<file path="config.mk">
export PLATFORM = asap7
export DESIGN_NAME = sec_bcd_counter
export DESIGN_NICKNAME = d
export VERILOG_FILES = /design/src/rtl/sec_bcd_counter.sv
export SDC_FILE = /design/constraint.sdc
export NUM_CORES = 1
export LEC_CHECK = 0
export BUFFER_PORTS_ARGS = -buffer_cell BUFx2_ASAP7_75t_R
export CORE_UTILIZATION = 40
export CORNER = TC
export CTS_CLUSTER_DIAMETER = 25
export CTS_CLUSTER_SIZE = 40
export DETAILED_ROUTE_END_ITERATION = 10
export HOLD_SLACK_MARGIN = 8.0
export PLACE_DENSITY = 0.68
export SYNTH_ARGS = -nofsm -noshare
export SYNTH_HDL_FRONTEND = slang
export SYNTH_SLANG_ARGS = --single-unit
</file>
<file path="constraint.sdc">
# times in ps, capacitances in fF
create_clock -name clk -period 820 [get_ports clk]
set_clock_uncertainty 15 [all_clocks]
set_input_delay 164 -clock clk [delete_from_list [all_inputs] [get_ports clk]]
set_output_delay 164 -clock clk [all_outputs]
set_load 1 [all_outputs]
</file>
<file path="src/rtl/sec_bcd_counter.sv">
// BCD seconds counter (00-59): clock prescaler to a 1 s tick, digit advance, minute carry,
// run/pause, clear and validated preset. Optional SEC_DOWN_COUNT_EN adds a `down` input.
module sec_bcd_counter #(
  parameter int unsigned DIV = 50000000,
  parameter int unsigned PW  = 26
) (
  input  logic       clk,
  input  logic       reset,
  input  logic       run,
  input  logic       clear,
  input  logic       load,
  input  logic [3:0] load_units,
  input  logic [2:0] load_tens,
`ifdef SEC_DOWN_COUNT_EN
  input  logic       down,
`endif
  output logic [3:0] units,
  output logic [2:0] tens,
  output logic       tick,
  output logic       min_carry,
  output logic       load_err
);

  localparam logic [PW-1:0] LAST = PW'(DIV - 1);

  logic [PW-1:0] presc_q, presc_d;
  logic          adv_q, adv_d;
  logic [3:0]    units_q, units_d, step_units;
  logic [2:0]    tens_q, tens_d, step_tens;
  logic          tick_q, tick_d, mc_q, mc_d, err_q, err_d;
  logic          step_mc, load_ok, illegal, dn;

  assign load_ok = (load_units <= 4'd9) && (load_tens <= 3'd5);
  assign illegal = (units_q > 4'd9) || (tens_q > 3'd5);
`ifdef SEC_DOWN_COUNT_EN
  assign dn = down;
`else
  assign dn = 1'b0;
`endif

  // Digit value one second later; a corrupted digit pair recovers to 00 silently.
  always_comb begin
    step_units = units_q;
    step_tens  = tens_q;
    step_mc    = 1'b0;
    if (illegal) begin
      step_units = 4'd0;
      step_tens  = 3'd0;
    end else if (!dn) begin
      if (units_q == 4'd9) begin
        step_units = 4'd0;
        if (tens_q == 3'd5) begin
          step_tens = 3'd0;
          step_mc   = 1'b1;
        end else begin
          step_tens = tens_q + 3'd1;
        end
      end else begin
        step_units = units_q + 4'd1;
      end
    end else begin
      if (units_q == 4'd0) begin
        step_units = 4'd9;
        if (tens_q == 3'd0) begin
          step_tens = 3'd5;
          step_mc   = 1'b1;
        end else begin
          step_tens = tens_q - 3'd1;
        end
      end else begin
        step_units = units_q - 4'd1;
      end
    end
  end

  // clear > valid load > advance; a rejected load leaves normal counting untouched.
  always_comb begin
    presc_d = presc_q;
    adv_d   = adv_q;
    units_d = units_q;
    tens_d  = tens_q;
    tick_d  = 1'b0;
    mc_d    = 1'b0;
    err_d   = 1'b0;
    if (clear) begin
      presc_d = '0;
      adv_d   = 1'b0;
      units_d = 4'd0;
      tens_d  = 3'd0;
    end else if (load && load_ok) begin
      presc_d = '0;
      adv_d   = 1'b0;
      units_d = load_units;
      tens_d  = load_tens;
    end else begin
      err_d = load;
      if (run) begin
        if (adv_q) begin
          units_d = step_units;
          tens_d  = step_tens;
          tick_d  = 1'b1;
          mc_d    = step_mc;
          adv_d   = 1'b0;
        end
        if (presc_q == LAST) begin
          presc_d = '0;
          adv_d   = 1'b1;
        end else begin
          presc_d = presc_q + PW'(1);
        end
      end
    end
  end

  always_ff @(posedge clk or posedge reset) begin
    if (reset) begin
      presc_q <= '0;
      adv_q   <= 1'b0;
      units_q <= 4'd0;
      tens_q  <= 3'd0;
      tick_q  <= 1'b0;
      mc_q    <= 1'b0;
      err_q   <= 1'b0;
    end else begin
      presc_q <= presc_d;
      adv_q   <= adv_d;
      units_q <= units_d;
      tens_q  <= tens_d;
      tick_q  <= tick_d;
      mc_q    <= mc_d;
      err_q   <= err_d;
    end
  end

  assign units     = units_q;
  assign tens      = tens_q;
  assign tick      = tick_q;
  assign min_carry = mc_q;
  assign load_err  = err_q;

endmodule
</file>
Yosys cells after proc, flatten, opt, wreduce, memory -nomap -nowiden. Index checks and enable logic that the tools add are counted.

Flip-flop bits (word level): 37. Bits of input ports: 12. Output and inout bits: 10. Logic and storage cells: 59.

Add/subtract/negate cells: 3. Order comparisons: 4. Equality and inequality tests: 3. Multiplexer cells: 34. Reductions and logical operators: 8.

Operator list (number): $mux W26 (4); $add A26 B1 Y26 const B (1); $eq A26 B26 Y1 const B (1); $mux W4 (6); $mux W3 (7); $mux W1 (17); $reduce_bool A3 Y1 (2); $add A4 B1 Y4 const B (1); $eq A4 B4 Y1 const B (1); $gt A4 B4 Y1 const B (1); $le A4 B4 Y1 const B (1); $reduce_bool A4 Y1 (1); $add A3 B1 Y3 const B (1); $eq A3 B3 Y1 const B (1); $gt A3 B3 Y1 const B (1); $le A3 B3 Y1 const B (1); $reduce_and A3 Y1 (1); $logic_and A1 B1 Y1 (2); $reduce_and A2 Y1 (1); $logic_or A1 B1 Y1 (1).

Logic depth before layout (Yosys ltp). Gate-level depths: netlist of the first run.

Depth after elaboration: 8. Depth in mapped cells: 7. Mapped depth without buffers: 5.

Worst setup path before layout of the first run. OpenSTA, ideal clock, no wires.

Path type: input to register. Start: input port clear. End: register presc_q[7]. Setup time: 18.7 ps. Arrival: 366.5 ps. Data required time: 786.3 ps. Slack: 419.8 ps. Stages on the path: 7. Cell sequence: BUFx2 > NOR2x1 > OA31x2 > BUFx2 > OR3x1 > XOR2x2 > AND2x2.

Cells in the longest elaborated chain, start to end: 1.

Ends and longest elaborated chain: start: declaration (RTL line 10) `input logic clear,`; $reduce_bool A3 Y1 (no source line) / $mux W26 (equally long branches); end signal: assignment (RTL line 125) `presc_q <= presc_d;`; end: declaration (RTL line 26) `logic [PW-1:0] presc_q, presc_d;`.

Several ways; a longest one is shown, not always the timed one. A chain may end at the register's enable or synchronous reset.

Worst setup path after layout of the first run.
Start: input port clear. End: register presc_q[24].

Same word-level chain as after synthesis.

==> flow_summary.json, run 1 <==
{
  "crit_fanout": 19,
  "clock_power_share_pct": 38.3,
  "antenna_left": 0,
  "fin_cells": 333,
  "htree_levels": 2,
  "dieArea_um2": 118,
  "rsz0062_at_grt": "no",
  "relSlewSlack_pct": 51.3,
  "die_height_um": 10.9,
  "synth_cells": 210,
  "crit_path_start_kind": "input port",
  "end_kind": "flop",
  "grt_usage_pct": 5.81,
  "critical-path-max-stage-delay_ps": 87,
  "cp_num_buf_inv": 1,
  "syn_area_um2": 31.4,
  "yosysWarnings": 1,
  "m2Wirelength_um": 230,
  "setup_viol": 0,
  "dp.cells": 325,
  "clockBufferDepth": 2,
  "cp_slowest_cell": "OR5x1",
  "required_ps": 840,
  "worst_slew_pin_slew_ps": 156,
  "setup_tns_ps": 0,
  "synth_xor_xnor_area_share_pct": 7.66,
  "ios": 22,
  "dr.pass1.iters": 4,
  "grt_max_degree": 38,
  "cp_cell_sequence": "BUFx2, NOR2x1, OA31x2, OR5x1, OAI21x1, AND3x2",
  "synth_compound_area_share_pct": 13.5,
  "coreArea_um2": 76.0,
  "powerDensity_nw_per_um2": 2140,
  "postCtsHoldBufs": 0,
  "port_buffers": 21,
  "synth-async-reset-ratio_pct": 100,
  "clk_pin_slew_ps": 35,
  "drive_gt1_share_pct": 29.7,
  "area.growth.synth_to_final_pct": 16.2,
  "p_seq_share_pct": 42.6,
  "yosys.area_share.simple_pct": 29.5,
  "num_rows": 32,
  "slew_viol_final": 0,
  "start_util_pct": 41.3,
  "drc_errors": 0,
  "finalWirelength_um": 554,
  "min_period_ps": 385,
  "leakage_uw": 0.0244,
  "clockRootBuffer": "BUFx2",
  "ir_drop_mv": 0.556,
  "cts_setup_buffers": 0,
  "die_x_um": 10.9,
  "clock_sinks": 37,
  "synth_top_flop_cell": "DFFASRHQNx1",
  "synth.area.top_cells": "DFFASRHQNx1 (45%), XOR2x2 (6.1%), OR4x1 (4.9%)",
  "switching_share_pct": 35.7,
  "grt_pass1_vias": 1976,
  "hp-class": "reg2reg",
  "syn_area_per_cell_um2": 0.150,
  "synthAdderAreaFrac_pct": 0,
  "cts_resized": 0,
  "synth_seq_area_share_pct": 44.6,
  "vias_per_cell": 6.74,
  "m3WireLength_um": 266,
  "run_status": "completed",
  "routed-via-count": 2244,
  "power.switching_uw": 27.9,
  "finalCritPeriodShare_pct": 47.0,
  "yosys.area.top_type": "DFFASRHQNx1",
  "fmax_mhz": 2590,
  "grt_pass1_wl_um": 913,
  "wl_m4_um": 34,
  "synth_comb_area_leader": "simple AND/OR/NAND/NOR gates",
  "hold_viol_final": 0,
  "grt_overflow_total": 0,
  "diodes": 0,
  "crit_arrival_ps": 405,
  "ys_seq_elements": 37,
  "drt_iter0_drc": 86,
  "dp_hpwl_um": 419,
  "critPathTopFamily": "simple AND/OR/NAND/NOR gates",
  "numCtsBuffers": 5,
  "synth_top_area_share_pct": 44.6,
  "maxCapViolations": 0,
  "drt-wirelength-per-cell_um": 1.66,
  "gp_congestion": 0.558,
  "p_int_uw": 50.1,
  "path_class": "in2reg",
  "tritoncts": "built",
  "synth_cell_types": 28,
  "p_comb_share_pct": 19.0,
  "clk_latency_ps": 53,
  "final_nets": 280
}
==> logic make-up after synthesis <==
family | after synthesis
compound gates | 36
other cells | 1
simple gates | 97
buf+inv | 24
xor+xnor | 15
flops | 37
==> tightest hold or removal path, delay by kind of cell, from the launching register on <==
family / cells / cell delay, ps
compound gates: 1 / 10
flops: 1 / 64
simple gates: 1 / 16
==> metal layers <==
metal | share of wire, % | GRT usage (%) | vias to the layer above
M4 | 6.1 | 1.37 | 24
M6 | 0 | 0 | 0
M2 | 42 | 14.2 | 1271
M3 | 48 | 10.6 | 109
M5 | 4.2 | 2.43 | 0
M7 | 0 | 0 | -
M1 | - | - | 840
==> power groups by stage <==
stage          clock network [uW]  registers [uW]  logic (uW)
2_1_floorplan                   0            34.1        11.7
3_3_place_gp                    0            34.4        14.7
3_5_place_dp                    0            34.4        14.8
4_1_cts                      30.9            33.2        14.8
5_1_grt                      32.5            33.3        15.8
6_report                     29.9            33.3        14.9
==> per-stage QoR <==
stage                     util, %  total power [uW]  area (um^2)  hold WS [ps]  setup slack, ps
final                        48.0              78.1         36.5          54.1              435
after global routing         48.0              81.7         36.5          57.7              428
after CTS                    48.0              79.0         36.5          53.3              438
after detailed placement     47.1              49.2         35.8          56.0              378
after global placement       47.1              49.1         35.8          54.9              379
after floorplan                 -              45.8         33.0          52.8              420
==> layout make-up <==
cell class	instances	area, um^2
Clock buffer	6	0.569
Clock inverter	2	0.146
Fill cell	431	39.5
Inverter	17	0.744
Multi-Input combinational cell	148	15.9
Sequential cell	37	14.0
Tap cell	64	1.87
Tie cell	37	1.62
Timing Repair Buffer	22	1.62
==> final timing paths <==
| kind | end | slack, ps | start | cells after the start |
|---|---|---|---|---|
| max in group asynchronous | presc_q[8]$_DFFE_PP0P_ | 630 | reset | 3 |
| max reg2reg | presc_q[19]$_DFFE_PP0P_ | 442 | presc_q[13]$_DFFE_PP0P_ | 5 |
| min | presc_q[5]$_DFFE_PP0P_ | 54 | presc_q[5]$_DFFE_PP0P_ | 2 |
| max | presc_q[24]$_DFFE_PP0P_ | 435 | clear | 6 |
| min in group asynchronous | tens[0]$_DFFE_PP0P_ | 125 | reset | 3 |
| min reg2reg | presc_q[5]$_DFFE_PP0P_ | 54 | presc_q[5]$_DFFE_PP0P_ | 2 |
==> state kept, by name (all words and copies together) (netlist names) <==
name	flops
min_carry	1
presc_q	26
load_err	1
units	4
tens	3
tick	1
adv_q	1
==> cell usage after synthesis, types with 7 or more instances <==
cell and count:
INVx1 17, XOR2x2 12, AO32x1 7, AO22x1 7, OR5x1 8, OR4x1 15, OAI21x1 10, OR3x1 16
AND2x2 17, DFFASRHQNx1 37, AND3x1 14, NAND2x1 8, OR2x2 7
==> cells in the final DEF, fill, tap and decap left out, drive strengths merged, types with 7 or more instances in the layout <==
cell | synthesis | routed
XOR2 | 12 | 12
OR3 | 16 | 16
AND2 | 17 | 17
AO32 | 7 | 7
TIEHI | 1 | 37
AND3 | 16 | 16
OR5 | 9 | 9
BUF | 7 | 28
AO22 | 7 | 7
INV | 17 | 19
DFFASRHQN | 37 | 37
OR2 | 8 | 8
OAI21 | 10 | 10
NAND2 | 8 | 8
OR4 | 15 | 15
No activity file was read; power rests on OpenSTA's default activity.
==> run 2: changes to the inputs <==
--- a/config.mk
+++ b/config.mk
@@ -5,6 +5,7 @@
 export SDC_FILE = /design/constraint.sdc
 export NUM_CORES = 1
 export LEC_CHECK = 0
+export ABC_AREA = 1
 export BUFFER_PORTS_ARGS = -buffer_cell BUFx2_ASAP7_75t_R
 export CORE_UTILIZATION = 40
 export CORNER = TC
@@ -12,7 +13,7 @@
 export CTS_CLUSTER_SIZE = 40
 export DETAILED_ROUTE_END_ITERATION = 10
 export HOLD_SLACK_MARGIN = 8.0
-export PLACE_DENSITY = 0.68
+export PLACE_DENSITY = 0.7
 export SYNTH_ARGS = -nofsm -noshare
 export SYNTH_HDL_FRONTEND = slang
 export SYNTH_SLANG_ARGS = --single-unit
==> constraint.sdc (replaced) <==
# times in ps, capacitances in fF
create_clock -name clk -period 310 [get_ports clk]
set_clock_uncertainty 15 [all_clocks]
set_input_delay 62 -clock clk [delete_from_list [all_inputs] [get_ports clk]]
set_output_delay 62 -clock clk [all_outputs]
set_load 1 [all_outputs]
==> flow_summary.json, run 2 <==
{
  "diodes": 0,
  "worst_hold_path.num_cells": 3,
  "antenna_left": 0,
  "grt_overflow_total": 0,
  "synthTopCellsByCount": "INVx1 (49), NAND2x1 (40), NOR2x1 (40)",
  "ys_seq_elements": 37,
  "syn_area_um2": 41.1,
  "largest_reg_flops": 26,
  "crit_fanout": 7,
  "end_kind": "flop",
  "setup_viol": 0,
  "htree_levels": 2,
  "cts_resized": 0,
  "fmax_mhz": 3340,
  "numCtsBuffers": 5,
  "worst_slew_pin_slew_ps": 109,
  "area.growth.synth_to_final_pct": 17.4,
  "synth_top_flop_cell": "DFFASRHQNx1",
  "multi_input_area_um2": 23.9,
  "path_class": "reg2reg",
  "hold_end": "units[3]$_DFFE_PP0P_",
  "finalWirelength_um": 697,
  "yosysWarnings": 1,
  "synth_cells": 307,
  "timing.rr.start": "presc_q[12]$_DFFE_PP0P_",
  "setup_tns_ps": 0,
  "die_height_um": 12.1,
  "relSlewSlack_pct": 65.9,
  "powerDensity_nw_per_um2": 5380,
  "dp.cells": 454,
  "vias_per_cell": 5.91,
  "rsz0062_at_grt": "no",
  "cp_cell_sequence": "NOR2x2, NAND2x2, NOR2x1, NAND2x1, OAI21x1, NAND2x2, BUFx6f, AND3x2",
  "critPathTopFamily": "simple AND/OR/NAND/NOR gates",
  "yosys.area.top_type": "DFFASRHQNx1",
  "drt_iter0_drc": 44,
  "drc_errors": 0,
  "dp_hpwl_um": 578,
  "hold_ws_ps": 11.4,
  "critical-path-max-stage-delay_ps": 84,
  "clk_pin_slew_ps": 37,
  "gp_congestion": 0.570,
  "synth_cell_types": 34,
  "min_period_ps": 299,
  "layout_common_cells": "INVx1 (49), NOR2x1 (40), NAND2x1 (40)",
  "cts_setup_buffers": 0,
  "hold_viol_final": 0,
  "num_rows": 37,
  "clock_sinks": 37,
  "cp_common_cell": "NAND2x2",
  "r2r_cells": 8,
  "hp-class": "in2reg",
  "ir_drop_mv": 1.81,
  "maxCapViolations": 0,
  "grt_max_degree": 38,
  "slew_viol_final": 0,
  "tritoncts": "built",
  "clockRootBuffer": "BUFx2",
  "coreArea_um2": 101,
  "die_x_um": 12.1,
  "crit_arrival_ps": 322,
  "reg2reg_slack_ps": 11,
  "grt_pass1_vias": 2562,
  "clk_latency_ps": 54,
  "grt_usage_pct": 5.95,
  "fillCellCount": 536,
  "regArea_um2": 14.0,
  "cp_num_buf_inv": 1,
  "ios": 22,
  "routed-via-count": 2736,
  "holdCritStartpoint": "load_units[3]",
  "final_common_cell": "INVx1",
  "synth.area.top_cells": "DFFASRHQNx1 (34%), NAND2x1 (8.5%), NOR2x1 (8.5%)",
  "leakage_uw": 0.0351,
  "drt-wirelength-per-cell_um": 1.51,
  "clockBufferDepth": 2,
  "regMostFlops": "presc_q",
  "synth_top_area_share_pct": 34.1,
  "synth-async-reset-ratio_pct": 100,
  "crit_path_start_kind": "flop",
  "cp_slowest_cell": "DFFASRHQNx1",
  "dr.pass1.iters": 3,
  "fin_cells": 463,
  "required_ps": 332,
  "drive_gt1_share_pct": 28.3,
  "grt_pass1_wl_um": 1170,
  "worstReg2RegEnd": "presc_q[13]$_DFFE_PP0P_",
  "port_buffers": 21,
  "yosysMostFrequentCell": "INVx1",
  "finalCritPeriodShare_pct": 96.5,
  "synth_seq_area_share_pct": 34.1,
  "run_status": "completed",
  "syn_area_per_cell_um2": 0.134,
  "start_util_pct": 40.8,
  "final_nets": 400,
  "dieArea_um2": 147
}
==> run 2: cell types whose count changed after synthesis, moves of 10 or more <==
cell | previous run | this run
NOR2x1 | 4 | 40
INVx1 | 17 | 49
OR3x1 | 16 | 5
OR4x1 | 15 | 1
OAI21x1 | 10 | 26
NAND2x1 | 8 | 40
AND3x1 | 14 | 4
==> run 2: stage by stage <==
step           utilization (%)  total power [uW]  worst slack [ps]  area (um^2)
2_1_floorplan                -               166              16.2         42.7
3_3_place_gp              47.1               183              19.3         47.5
3_5_place_dp              47.1               184              15.5         47.5
4_1_cts                   47.8               262              14.7         48.2
5_1_grt                   47.9               271              6.24         48.3
6_report                  47.9               260              10.8         48.3
==> run 2: worst reg2reg max path: cells and delay by family (launching register included) <==
kind            cells  stage delay, ps
compound gates      1              17
simple gates        6             138
flops               1              84
buf+inv             1              29
==> run 2: repair_timing <==
action / 4_1_cts / 5_1_grt
setup endpoints to repair: 0 / 0
hold buffers: 0 / 1
hold endpoints to repair: 0 / 1
==> run 2: metal layers <==
| metal | vias up | wire length [um] | part of all wire [%] | GRT usage [%] |
|---|---|---|---|---|
| M5 | 0 | 21 | 3.0 | 1.67 |
| M2 | 1518 | 290 | 42 | 14.2 |
| M3 | 100 | 347 | 50 | 11.8 |
| M6 | 0 | 0 | 0 | 0 |
| M7 | - | 0 | 0 | 0 |
| M4 | 24 | 36 | 5.2 | 1.42 |
| M1 | 1094 | - | - | - |
==> run 2: cell families after synthesis <==
logic type                share of synthesized area (%)
and+or+nand+nor                                    40.2
buffers and inverters                              7.80
AOI/OAI and AO/OA                                  15.5
DFF                                                34.1
xor gates and xnor gates                           2.34
other                                             0.106
==> run 2: how the worst max path moves through the flow <==
stage,from,cells after the start,slack (ps),to
4_1_cts,presc_q[12]$_DFFE_PP0P_,8,15,presc_q[13]$_DFFE_PP0P_
6_report,presc_q[12]$_DFFE_PP0P_,8,11,presc_q[13]$_DFFE_PP0P_
2_1_floorplan,presc_q[14]$_DFFE_PP0P_,8,16,presc_q[13]$_DFFE_PP0P_
3_5_place_dp,load,9,15,presc_q[14]$_DFFE_PP0P_
3_3_place_gp,presc_q[1]$_DFFE_PP0P_,7,19,presc_q[18]$_DFFE_PP0P_
5_1_grt,presc_q[12]$_DFFE_PP0P_,8,6,presc_q[13]$_DFFE_PP0P_
==> run 2: layout make-up <==
cell class,instances,share of cell area (%)
Clock buffer,6,1.12
Inverter,52,4.80
Sequential cell,37,29.0
Tap cell,74,4.47
Clock inverter,2,0.332
Timing Repair Buffer,43,7.49
Tie cell,37,3.35
Multi-Input combinational cell,212,49.4
==> run 2: where the power goes <==
group	leakage [uW]	total, uW	internal (uW)	switching (uW)
sequential	0.00533	101	93.0	8.14
combinational	0.0290	79.6	33.1	46.4
clock	0.000759	79.0	30.1	48.9
total	0.0351	260	156	103
==> run 3: changes to the inputs <==
--- a/config.mk
+++ b/config.mk
@@ -9,6 +9,7 @@
 export BUFFER_PORTS_ARGS = -buffer_cell BUFx2_ASAP7_75t_R
 export CORE_UTILIZATION = 40
 export CORNER = TC
+export CTS_BUF_LIST = BUFx4_ASAP7_75t_R
 export CTS_CLUSTER_DIAMETER = 25
 export CTS_CLUSTER_SIZE = 40
 export DETAILED_ROUTE_END_ITERATION = 10
==> flow_summary.json, run 3 (same netlist as run 2, synthesis figures left out) <==
{
  "cts_setup_buffers": 0,
  "routed-via-count": 2746,
  "crit_fanout": 7,
  "grt_pass1_vias": 2579,
  "slew_viol_final": 0,
  "fmax_mhz": 3380,
  "clk_pin_slew_ps": 25,
  "die_x_um": 12.1,
  "hold_ws_ps": 12.8,
  "antenna_left": 0,
  "dp_hpwl_um": 578,
  "path_class": "reg2reg",
  "critPathTopFamily": "simple AND/OR/NAND/NOR gates",
  "end_kind": "flop",
  "port_buffers": 21,
  "diodes": 0,
  "required_ps": 335,
  "finalCritPeriodShare_pct": 95.3,
  "drt-wirelength-per-cell_um": 1.52,
  "final_nets": 400,
  "relSlewSlack_pct": 65.8,
  "area.growth.synth_to_final_pct": 17.5,
  "post-route-util_pct": 47.9,
  "grt_pass1_wl_um": 1170,
  "gp_congestion": 0.570,
  "maxCapViolations": 0,
  "cp_cell_sequence": "NOR2x2, NAND2x2, NOR2x1, NAND2x1, OAI21x1, NAND2x2, BUFx6f, AND3x2",
  "tritoncts": "built",
  "rsz0062_at_grt": "no",
  "cp_slowest_cell": "DFFASRHQNx1",
  "coreArea_um2": 101,
  "min_period_ps": 295,
  "crit_arrival_ps": 321,
  "worst_slew_pin_slew_ps": 109,
  "grt_overflow_total": 0,
  "critical-path-max-stage-delay_ps": 81,
  "setup_viol": 0,
  "grt_max_degree": 38,
  "numCtsBuffers": 5,
  "p_total_uw": 265,
  "crit_path_start_kind": "flop",
  "hp-class": "in2reg",
  "clock_sinks": 37,
  "clk_latency_ps": 57,
  "ir_drop_mv": 2.22,
  "dr.pass1.iters": 2,
  "start_util_pct": 40.8,
  "htree_levels": 2,
  "powerDensity_nw_per_um2": 5470,
  "drc_errors": 0,
  "setup_tns_ps": 0,
  "drive_gt1_share_pct": 28.3,
  "clockBufferDepth": 2,
  "die_height_um": 12.1,
  "final_common_cell": "INVx1",
  "ios": 22,
  "leakage_uw": 0.0351,
  "layout_common_cells": "INVx1 (49), NOR2x1 (40), NAND2x1 (40)",
  "num_rows": 37,
  "run_status": "completed",
  "hold_viol_final": 0,
  "regMostFlops": "presc_q",
  "grt_usage_pct": 6.00,
  "clockRootBuffer": "BUFx4",
  "cp_common_cell": "NAND2x2",
  "largest_reg_flops": 26,
  "dieArea_um2": 147,
  "cts_resized": 0,
  "finalWirelength_um": 703,
  "drt_iter0_drc": 25,
  "cp_num_buf_inv": 1,
  "vias_per_cell": 5.93
}
==> run 3: worst paths after layout <==
path                                         start                       to  slack (ps)  depth (start not counted)
min                                   load_tens[1]      tens[1]$_DFFE_PP0P_          13                          3
max reg2reg                presc_q[12]$_DFFE_PP0P_  presc_q[13]$_DFFE_PP0P_          15                          8
min reg2reg                   units[2]$_DFFE_PP0P_     units[2]$_DFFE_PP0P_          48                          1
max                        presc_q[12]$_DFFE_PP0P_  presc_q[13]$_DFFE_PP0P_          15                          8
max in group asynchronous                    reset   presc_q[9]$_DFFE_PP0P_         226                          3
min in group asynchronous                    reset  presc_q[17]$_DFFE_PP0P_          25                          3
==> run 3: worst register-to-register path, delay by kind of cell (launching register included) <==
| kind | cells | stage delay (ps) |
|---|---|---|
| flops | 1 | 81 |
| buf+inv | 1 | 29 |
| compound gates | 1 | 17 |
| simple gates | 6 | 138 |
==> run 3: per-layer routing <==
layer / vias up / wire (um) / GRT usage [%]
M1: 1094 / - / -
M4: 24 / 36 / 1.18
M3: 92 / 353 / 11.9
M2: 1536 / 290 / 14.1
M5: 0 / 22 / 2.17
M6: 0 / 0 / 0
M7: - / 0 / 0
==> run 3: per-stage QoR <==
stage / setup WS [ps] / std cells / cell area [um^2]
global route: 9.77 / 463 / 48.3
global placement: 19.3 / 454 / 47.5
CTS: 18.1 / 462 / 48.2
detailed placement: 15.5 / 454 / 47.5
floorplan: 16.2 / 343 / 42.7
finish: 14.5 / 463 / 48.3
==> run 3: power breakdown <==
part	internal [uW]	switching, uW	total, uW	leakage, uW
clock	32.9	50.4	83.3	0.000827
sequential	93.4	8.18	102	0.00533
combinational	33.1	46.4	79.6	0.0290
==> run 3: cell type report <==
type / count / area [um^2]
clock buffer: 5 / 0.510
clock inverter: 3 / 0.219
fill: 537 / 52.6
inverter: 52 / 2.32
multi-input combinational: 212 / 23.9
sequential: 37 / 14.0
tap: 74 / 2.16
tie: 37 / 1.62
timing repair buffer: 43 / 3.62
==> run 3: timing repair <==
item | 4_1_cts | 5_1_grt
endpoints found under the setup margin | 0 | 0
hold endpoints to repair | 0 | 1
hold buffers | 0 | 1
